[src/rtl/axi_addr_chan_responder_if.sv]
// AXI AW/AR address-channel bundle between an upstream manager and
// the address-channel responder; master drives VALID/ADDR, slave READY.
interface axi_addr_chan_responder_if #(
    parameter int ADDR_WIDTH = 32
) ();
    logic [ADDR_WIDTH-1:0] S_AXI_AWADDR;
    logic                  S_AXI_AWVALID;
    logic                  S_AXI_AWREADY;
    logic [ADDR_WIDTH-1:0] S_AXI_ARADDR;
    logic                  S_AXI_ARVALID;
    logic                  S_AXI_ARREADY;

    modport master (
        output S_AXI_AWADDR,
        output S_AXI_AWVALID,
        input  S_AXI_AWREADY,
        output S_AXI_ARADDR,
        output S_AXI_ARVALID,
        input  S_AXI_ARREADY
    );

    modport slave (
        input  S_AXI_AWADDR,
        input  S_AXI_AWVALID,
        output S_AXI_AWREADY,
        input  S_AXI_ARADDR,
        input  S_AXI_ARVALID,
        output S_AXI_ARREADY
    );
endinterface

[src/rtl/axi_addr_chan_responder.sv]
// AXI AW/AR responder: per-channel FIFOs merged round-robin into one
// registered command stream. Optional AXI_ADDR_RESP_ALIGN_CHECK_EN.
module axi_addr_chan_responder #(
    parameter int ADDR_WIDTH = 32,
    parameter int FIFO_DEPTH = 2,
    parameter int ALIGN_LSB  = 2
) (
    input  logic                  clk,
    input  logic                  rst_n,
    axi_addr_chan_responder_if.slave s_axi,
    output logic                  cmd_valid,
    input  logic                  cmd_ready,
    output logic [ADDR_WIDTH-1:0] cmd_addr,
    output logic                  cmd_write,
    output logic                  cmd_err
);
    localparam int PW = $clog2(FIFO_DEPTH);
    localparam int CW = PW + 1;

    typedef logic [ADDR_WIDTH-1:0] addr_t;

    addr_t         aw_mem_q [FIFO_DEPTH];
    addr_t         aw_mem_d [FIFO_DEPTH];
    logic [PW-1:0] aw_wr_q, aw_wr_d;
    logic [PW-1:0] aw_rd_q, aw_rd_d;
    logic [CW-1:0] aw_cnt_q, aw_cnt_d;
    logic          aw_ready_q, aw_ready_d;

    addr_t         ar_mem_q [FIFO_DEPTH];
    addr_t         ar_mem_d [FIFO_DEPTH];
    logic [PW-1:0] ar_wr_q, ar_wr_d;
    logic [PW-1:0] ar_rd_q, ar_rd_d;
    logic [CW-1:0] ar_cnt_q, ar_cnt_d;
    logic          ar_ready_q, ar_ready_d;

    logic          cmd_valid_q, cmd_valid_d;
    addr_t         cmd_addr_q, cmd_addr_d;
    logic          cmd_write_q, cmd_write_d;
    // 1 = write channel won the last grant; reset to read so write wins first
    logic          last_w_q, last_w_d;

    logic aw_push, ar_push;
    logic aw_ne, ar_ne;
    logic load;
    logic grant_w, grant_r;

    assign aw_push = s_axi.S_AXI_AWVALID && aw_ready_q;
    assign ar_push = s_axi.S_AXI_ARVALID && ar_ready_q;
    assign aw_ne   = (aw_cnt_q != '0);
    assign ar_ne   = (ar_cnt_q != '0);
    assign load    = !cmd_valid_q || cmd_ready;
    assign grant_w = load && aw_ne && (!ar_ne || !last_w_q);
    assign grant_r = load && ar_ne && (!aw_ne || last_w_q);

    // Write-address FIFO: push on handshake, pop on grant, READY from next count
    always_comb begin
        aw_mem_d = aw_mem_q;
        aw_wr_d  = aw_wr_q;
        aw_rd_d  = aw_rd_q;
        if (aw_push) begin
            aw_mem_d[aw_wr_q] = s_axi.S_AXI_AWADDR;
            aw_wr_d = aw_wr_q + PW'(1);
        end
        if (grant_w) begin
            aw_rd_d = aw_rd_q + PW'(1);
        end
        aw_cnt_d   = aw_cnt_q + CW'(aw_push) - CW'(grant_w);
        aw_ready_d = (aw_cnt_d < CW'(FIFO_DEPTH));
    end

    // Read-address FIFO: same structure as the write side
    always_comb begin
        ar_mem_d = ar_mem_q;
        ar_wr_d  = ar_wr_q;
        ar_rd_d  = ar_rd_q;
        if (ar_push) begin
            ar_mem_d[ar_wr_q] = s_axi.S_AXI_ARADDR;
            ar_wr_d = ar_wr_q + PW'(1);
        end
        if (grant_r) begin
            ar_rd_d = ar_rd_q + PW'(1);
        end
        ar_cnt_d   = ar_cnt_q + CW'(ar_push) - CW'(grant_r);
        ar_ready_d = (ar_cnt_d < CW'(FIFO_DEPTH));
    end

    // Output register: reload from the granted FIFO head whenever it is free
    always_comb begin
        cmd_valid_d = cmd_valid_q;
        cmd_addr_d  = cmd_addr_q;
        cmd_write_d = cmd_write_q;
        last_w_d    = last_w_q;
        if (load) begin
            cmd_valid_d = grant_w || grant_r;
            if (grant_w) begin
                cmd_addr_d  = aw_mem_q[aw_rd_q];
                cmd_write_d = 1'b1;
                last_w_d    = 1'b1;
            end else if (grant_r) begin
                cmd_addr_d  = ar_mem_q[ar_rd_q];
                cmd_write_d = 1'b0;
                last_w_d    = 1'b0;
            end
        end
    end

    // State registers; reset discards every queued address
    always_ff @(posedge clk or negedge rst_n) begin
        if (!rst_n) begin
            aw_mem_q    <= '{default: '0};
            aw_wr_q     <= '0;
            aw_rd_q     <= '0;
            aw_cnt_q    <= '0;
            aw_ready_q  <= 1'b0;
            ar_mem_q    <= '{default: '0};
            ar_wr_q     <= '0;
            ar_rd_q     <= '0;
            ar_cnt_q    <= '0;
            ar_ready_q  <= 1'b0;
            cmd_valid_q <= 1'b0;
            cmd_addr_q  <= '0;
            cmd_write_q <= 1'b0;
            last_w_q    <= 1'b0;
        end else begin
            aw_mem_q    <= aw_mem_d;
            aw_wr_q     <= aw_wr_d;
            aw_rd_q     <= aw_rd_d;
            aw_cnt_q    <= aw_cnt_d;
            aw_ready_q  <= aw_ready_d;
            ar_mem_q    <= ar_mem_d;
            ar_wr_q     <= ar_wr_d;
            ar_rd_q     <= ar_rd_d;
            ar_cnt_q    <= ar_cnt_d;
            ar_ready_q  <= ar_ready_d;
            cmd_valid_q <= cmd_valid_d;
            cmd_addr_q  <= cmd_addr_d;
            cmd_write_q <= cmd_write_d;
            last_w_q    <= last_w_d;
        end
    end

`ifdef AXI_ADDR_RESP_ALIGN_CHECK_EN
    localparam addr_t ALIGN_MASK =
        addr_t'((64'd1 << ALIGN_LSB) - 64'd1);

    logic cmd_err_q, cmd_err_d;

    // Flag misaligned addresses; the command itself is still forwarded
    always_comb begin
        cmd_err_d = |(cmd_addr_d & ALIGN_MASK);
    end

    // Error flag travels with the command register
    always_ff @(posedge clk or negedge rst_n) begin
        if (!rst_n) begin
            cmd_err_q <= 1'b0;
        end else begin
            cmd_err_q <= cmd_err_d;
        end
    end

    assign cmd_err = cmd_err_q;
`else
    assign cmd_err = 1'b0;
`endif

    assign s_axi.S_AXI_AWREADY = aw_ready_q;
    assign s_axi.S_AXI_ARREADY = ar_ready_q;
    assign cmd_valid = cmd_valid_q;
    assign cmd_addr  = cmd_addr_q;
    assign cmd_write = cmd_write_q;

endmodule

[src/flat_wrapper.sv]
// flat-port wrapper written by rule: the top's interface ports become plain ports
module axi_addr_chan_responder_flat 
#(
    parameter int ADDR_WIDTH = 32,
    parameter int FIFO_DEPTH = 2,
    parameter int ALIGN_LSB  = 2
)
  (clk, rst_n, cmd_valid, cmd_ready, cmd_addr, cmd_write, cmd_err, s_axi_S_AXI_AWADDR, s_axi_S_AXI_AWVALID, s_axi_S_AXI_AWREADY, s_axi_S_AXI_ARADDR, s_axi_S_AXI_ARVALID, s_axi_S_AXI_ARREADY);
  axi_addr_chan_responder_if #(.ADDR_WIDTH(ADDR_WIDTH)) s_axi_i ();
  input  logic clk;
  input  logic rst_n;
  output logic cmd_valid;
  input  logic cmd_ready;
  output logic [ADDR_WIDTH-1:0] cmd_addr;
  output logic cmd_write;
  output logic cmd_err;
  input wire logic [$bits(s_axi_i.S_AXI_AWADDR)-1:0] s_axi_S_AXI_AWADDR;
  input wire logic [$bits(s_axi_i.S_AXI_AWVALID)-1:0] s_axi_S_AXI_AWVALID;
  output wire logic [$bits(s_axi_i.S_AXI_AWREADY)-1:0] s_axi_S_AXI_AWREADY;
  input wire logic [$bits(s_axi_i.S_AXI_ARADDR)-1:0] s_axi_S_AXI_ARADDR;
  input wire logic [$bits(s_axi_i.S_AXI_ARVALID)-1:0] s_axi_S_AXI_ARVALID;
  output wire logic [$bits(s_axi_i.S_AXI_ARREADY)-1:0] s_axi_S_AXI_ARREADY;
  assign s_axi_i.S_AXI_AWADDR = s_axi_S_AXI_AWADDR;
  assign s_axi_i.S_AXI_AWVALID = s_axi_S_AXI_AWVALID;
  assign s_axi_S_AXI_AWREADY = s_axi_i.S_AXI_AWREADY;
  assign s_axi_i.S_AXI_ARADDR = s_axi_S_AXI_ARADDR;
  assign s_axi_i.S_AXI_ARVALID = s_axi_S_AXI_ARVALID;
  assign s_axi_S_AXI_ARREADY = s_axi_i.S_AXI_ARREADY;
  axi_addr_chan_responder #(.ADDR_WIDTH(ADDR_WIDTH), .FIFO_DEPTH(FIFO_DEPTH), .ALIGN_LSB(ALIGN_LSB)) u_core (.clk(clk), .rst_n(rst_n), .s_axi(s_axi_i), .cmd_valid(cmd_valid), .cmd_ready(cmd_ready), .cmd_addr(cmd_addr), .cmd_write(cmd_write), .cmd_err(cmd_err));
endmodule
[config.mk]
export PLATFORM = asap7
export DESIGN_NAME = axi_addr_chan_responder_flat
export DESIGN_NICKNAME = d
export VERILOG_FILES = /design/src/rtl/axi_addr_chan_responder_if.sv /design/src/rtl/axi_addr_chan_responder.sv /design/src/flat_wrapper.sv
export SDC_FILE = /design/constraint.sdc
export NUM_CORES = 1
export LEC_CHECK = 0
export BUFFER_PORTS_ARGS = -buffer_cell BUFx4_ASAP7_75t_R
export CORE_UTILIZATION = 50
export CORNER = TC
export CTS_CLUSTER_DIAMETER = 15
export DETAILED_ROUTE_END_ITERATION = 8
export GPL_TIMING_DRIVEN = 0
export PLACE_DENSITY_LB_ADDON = 0.08
export SLEW_MARGIN = 30
export SYNTH_ARGS = -nofsm -noshare
export SYNTH_HDL_FRONTEND = slang
export SYNTH_SLANG_ARGS = --single-unit
export TNS_END_PERCENT = 50
[constraint.sdc]
# times in ps, capacitances in fF
create_clock -name clk -period 295 [get_ports clk]
set_input_delay 14.75 -clock clk [delete_from_list [all_inputs] [get_ports clk]]
set_output_delay 14.75 -clock clk [all_outputs]
set_load 10 [all_outputs]
# After elaboration in Yosys (flattened, before gate mapping)
# Cells that the tools add are included.
totals:
  input_bits: 69
  output_inout_bits: 37
  regBits: 172
classes:
  order_cmp: 8
  n_reduce_logical: 20
  addsub: 8
  n_bitwise: 4
  mux: 16
ops:
  columns: ["cell", "n"]
  rows:
  - ["2-to-1 mux 32 bit", 10]
  - ["bitwise mux 64 bit", 2]
  - ["demux 32 bit (select 1 bit)", 2]
  - ["greater-or-equal comparator 2 bit (second input constant)", 4]
  - ["logical AND 1 bit", 8]
  - ["NOT 1 -> 2 bit", 4]
  - ["nonzero test 2 bit", 3]
  - ["adder 1 bit (second input constant)", 4]
  - ["adder 2 x 1 -> 2 bit", 2]
  - ["logical NOT 1 bit", 4]
  - ["logical OR 1 bit", 4]
  - ["< comparator 2 x 1 -> 1 bit (second input constant)", 2]
  - ["< comparator 2 bit (second input constant)", 2]
  - ["subtractor 2 x 1 -> 2 bit", 2]
  - ["2-to-1 mux 1 bit", 2]
  - ["AND reduction 2 bit", 1]

# Longest topological paths before layout
depth:
  depth_word: 6
  mapped_depth: 7
  ltp_nobuf: 4

# Worst setup path after synthesis
# No wires, ideal clock.
synth_path:
  kind: "reg-to-reg"
  startpoint: "register u_core.aw_ready_q, in the netlist u_core.s_axi.S_AXI_AWREADY"
  endpoint: "register u_core.aw_mem_q[35] in the netlist's numbering"
  arrival_ps: 252.1
  stages_incl_launch_ff: 7
  path_slack_ps: 16.0
  period_less_slack_ps: 279.0
  path_cell_list: "DFFASRHQNx1 -> INVx1 -> AND3x1 -> BUFx3 -> BUFx2 -> NAND2x1 -> OAI21x1"
synth_between:
  elab_chain_cells: 1
synth_rtl:
  columns: ["element", "line", "source"]
  rows:
  - ["from (decl)", "axi_addr_chan_responder.sv:27", "logic aw_ready_q, aw_ready_d;"]
  - ["from (signal assigned)", "axi_addr_chan_responder.sv:129", "aw_ready_q <= aw_ready_d;"]
  - ["logical AND 1 bit", "axi_addr_chan_responder.sv:47", "assign aw_push = s_axi.S_AXI_AWVALID && aw_ready_q;"]
  - ["to (signal assigned)", "axi_addr_chan_responder.sv:125", "aw_mem_q <= aw_mem_d;"]
  - ["to (decl)", "axi_addr_chan_responder.sv:22", "addr_t aw_mem_q [FIFO_DEPTH];"]
# Every way passes these cells.
# A chain may end at the register's enable or synchronous reset.

# Final worst setup path
layout_path:
  startpoint: "register u_core.aw_cnt_q[1]"
  endpoint: "register u_core.cmd_addr_q[16], in the netlist u_core.cmd_addr[16]"
layout_between:
  elab_chain_cells: 6
  word_cells_on_any_way: 9
  classes_between: "mux (1); reduce/logical (8)"
layout_rtl:
  columns: ["element", "line", "source"]
  rows:
  - ["from (decl)", "axi_addr_chan_responder.sv:26", "logic [CW-1:0] aw_cnt_q, aw_cnt_d;"]
  - ["from (signal assigned)", "axi_addr_chan_responder.sv:128", "aw_cnt_q <= aw_cnt_d;"]
  - ["nonzero test 2 bit *", "axi_addr_chan_responder.sv:49", "assign aw_ne = (aw_cnt_q != '0);"]
  - ["logical NOT 1 bit", "axi_addr_chan_responder.sv:53", "assign grant_r = load && ar_ne && (!aw_ne || last_w_q);"]
  - ["logical OR 1 bit", "axi_addr_chan_responder.sv:53", null]
  - ["logical AND 1 bit", "axi_addr_chan_responder.sv:53", null]
  - ["nonzero test 2 bit (no line)", null, null]
  - ["AND reduction 2 bit (no line)", null, null]
  - ["to (signal assigned)", "axi_addr_chan_responder.sv:136", "cmd_addr_q <= cmd_addr_d;"]
  - ["to (decl)", "axi_addr_chan_responder.sv:37", "addr_t cmd_addr_q, cmd_addr_d;"]
# Every way passes the cells marked *; elsewhere a longest branch is shown, timed or not.

==> reports/results.ini <==
[status]
outcome = finished clean

[pwr]
seq_power_share_pct = 34.2
internal_power_mw = 2.53
p_per_area_nw_per_um2 = 24400
p_clk_share_pct = 13.8
p_sw_mw = 1.70
irDropWorstVdd_uv = 8940
p_comb_share_pct = 52.0
p_leak_nw = 120
switching_share_pct = 40.2

[setup_path]
crit_buf_inv = 2
worstSetupStartpointType = flip-flop
cpMostUsedCell = BUFx3
crit_path_top_delay_cell = DFFASRHQNx1
max_stage_delay_ps = 77
crit_chain = AND4x1, OR2x2, BUFx3, BUFx3, OA31x2
cp-end-kind = flip-flop
cp_max_fo = 10
critPathTopFamily = flip-flops
crit_required_ps = 360
crit_type = reg2reg
worst_ep_arrival_time_ps = 350

[die]
io_pins = 106
start_util_pct = 51.1
die_w_um = 17.9
rows = 58
fp.coreArea_um2 = 249
chipHeight_um = 17.9
dieArea_um2 = 322

[global_routing]
grt_pass1_wl_um = 4510
grt.total_usage_pct = 10.9
grt_pass1_vias = 9060
grt_max_degree = 76
gr-total-overflow = 0

[layout]
diodes = 0
areaGrowthSynthToFinish_pct = 36.4
fin_nets = 1438
fin_util_pct = 69.8
drive_gt1_share_pct = 44.7

[drt]
drtIter0Drc = 154
totalWireLength_um = 2860
drtPass1Iterations = 4
drc = 0
vias_per_cell = 6.42
ant_nets = 0
vias = 9621
wire_per_inst_um = 1.91

[min_path]
hold_class = in2reg

[timing]
layout_setup_ws_ps = 10.1
fmax_ghz = 3.51
finalCriticalPeriod_ps = 285
finClkSkew_ps = 7.74
worst_pin_slew_ps = 119
period_share_pct = 96.6
setup_violations = 0
slew_violations = 0
maxSlewHeadroom_pct = 62.8
final-hold-violation-count = 0

[logic_synthesis]
synth-main-ff-cell = DFFASRHQNx1
synthCells = 831
synth_cell_types = 29
yosysWarnings = 1
synth.cell_area_um2 = 127
async_flop_share_pct = 100
avgSynthCellArea_um2 = 0.153
synth_seq_cells = 172
seq_area_frac_synth_pct = 51.3

[placed_design]
place_congestion = 0.556
hpwl_um = 1900
dp_slack_ps = 17.4
numPortBuffers = 103

[clock_network]
clockRootBuffer = BUFx4
max-clock-path-buffers = 2
clk_latency_ps = 87
cts.sinks = 172
htree_num_levels = 4
clk_pin_slew_ps = 18
cts_inserted_buffers = 17
cts_tree = built

[job]
maxCapViolations = 0

==> cells in the mapped netlist, drive strengths merged (4+ instances only) <==
cell type	instances	area share [%]
XNOR2	7	0.88
NAND2	198	14
OAI21	31	2.8
OR3	4	0.28
BUF	62	4.0
OA211	65	6.0
AND4	33	2.6
OA21	66	5.3
OA31	32	5.5
DFFASRHQN	172	51
INV	108	3.7
AO21	36	2.5
==> path summary, 6_finish.rpt <==
kind	startpoint	endpoint	slack, ps	cells after the start
max reg2reg	u_core.aw_cnt_q[1]$_DFF_PN0_	u_core.cmd_addr[16]$_DFFE_PN0P_	10	5
max in group asynchronous	rst_n	u_core.aw_mem_q[41]$_DFFE_PN0P_	114	7
min	s_axi_S_AXI_ARADDR[4]	u_core.ar_mem_q[4]$_DFFE_PN0P_	4	5
min in group asynchronous	rst_n	u_core.aw_mem_q[58]$_DFFE_PN0P_	7	5
min reg2reg	u_core.aw_mem_q[48]$_DFFE_PN0P_	u_core.aw_mem_q[48]$_DFFE_PN0P_	56	1
max	u_core.aw_cnt_q[1]$_DFF_PN0_	u_core.cmd_addr[16]$_DFFE_PN0P_	10	5
==> through the flow <==
| step | instance area (um^2) | total power, mW | setup TNS, ps | hold slack (ps) | instances |
|---|---|---|---|---|---|
| global placement | 148 | 3.49 | 0 | 48.5 | 1221 |
| CTS | 173 | 4.23 | 0 | 2.24 | 1489 |
| floorplan | 135 | 3.12 | 0 | -6.41 | 1002 |
| detailed placement | 149 | 3.52 | 0 | 18.4 | 1223 |
| global route | 173 | 4.37 | -0.605 | 0.136 | 1498 |
| finish | 173 | 4.23 | 0 | 3.63 | 1498 |
==> kinds of logic after synthesis <==
| group | share of synthesized area, % |
|---|---|
| AND/OR/NAND/NOR | 17.3 |
| AO/OA/AOI/OAI | 22.6 |
| flip-flops | 51.3 |
| buffers and inverters | 7.72 |
| XOR/XNOR | 1.01 |
| other | 0.0688 |
==> per-layer routing <==
metal / global-route usage [%] / up-vias / wire [um]
M7: 0 / - / 0
M6: 0 / 0 / 0
M5: 2.55 / 0 / 75
M4: 2.46 / 84 / 264
M3: 23.7 / 580 / 1500
M2: 24.7 / 5307 / 1020
M1: - / 3650 / -
==> registers in the layout, indices dropped and copies added (netlist names) <==
signal,flops
u_core.cmd_write,1
u_core.ar_mem_q,64
u_core.ar_wr_q,1
u_core.aw_mem_q,64
u_core.s_axi.S_AXI_AWREADY,1
u_core.aw_rd_q,1
u_core.ar_rd_q,1
u_core.cmd_addr,32
u_core.s_axi.S_AXI_ARREADY,1
u_core.cmd_valid,1
u_core.ar_cnt_q,2
u_core.aw_wr_q,1
u_core.aw_cnt_q,2
==> worst register-to-register path: stages (launching register included) <==
cell	delay (ps)
DFFASRHQNx1	77
AND4x1	45
OR2x2	26
BUFx3	33
BUFx3	42
OA31x2	40
==> repair_timing <==
| action | in CTS | in global routing |
|---|---|---|
| hold buffers | 234 | 6 |
| setup endpoints to repair | 1 | 1 |
| pin swaps | 0 | 0 |
| setup buffers | 0 | 3 |
| resized for setup | 1 | 1 |
| hold endpoints to repair | 233 | 6 |
==> cell type report <==
class | instances | area [um^2]
fill | 1349 | 75.2
sequential | 172 | 65.2
multi-input combinational | 487 | 52.0
timing repair buffer | 348 | 29.2
tie | 173 | 7.57
buffer | 62 | 5.12
inverter | 108 | 4.74
clock buffer | 18 | 3.54
tap | 116 | 3.38
clock inverter | 14 | 2.62
==> power by group through the flow <==
stage	Sequential [mW]	Combinational, mW	Clock, mW
CTS	1.45	2.19	0.588
global route	1.47	2.29	0.609
floorplan	1.44	1.68	0
finish	1.45	2.20	0.585
global placement	1.47	2.03	0
detailed placement	1.47	2.05	0
==> layout by cell type (no fill, tap or decap), drive strengths merged <==
cell,n
TIELO,1
INV,117
NAND2,198
OR3,4
DFFASRHQN,172
AND4,33
XNOR2,7
OA211,65
AOI221,1
OA21,66
OR4,1
AO221,2
OAI21,31
OR2,2
AND3,2
BUF,428
CKINVDC,5
OA31,32
XOR2,1
AND2,1
NOR3,1
AO21,36
NOR2,2
TIEHI,172
AND5,1
AOI21,1
No activity file was read; power rests on OpenSTA's default activity.
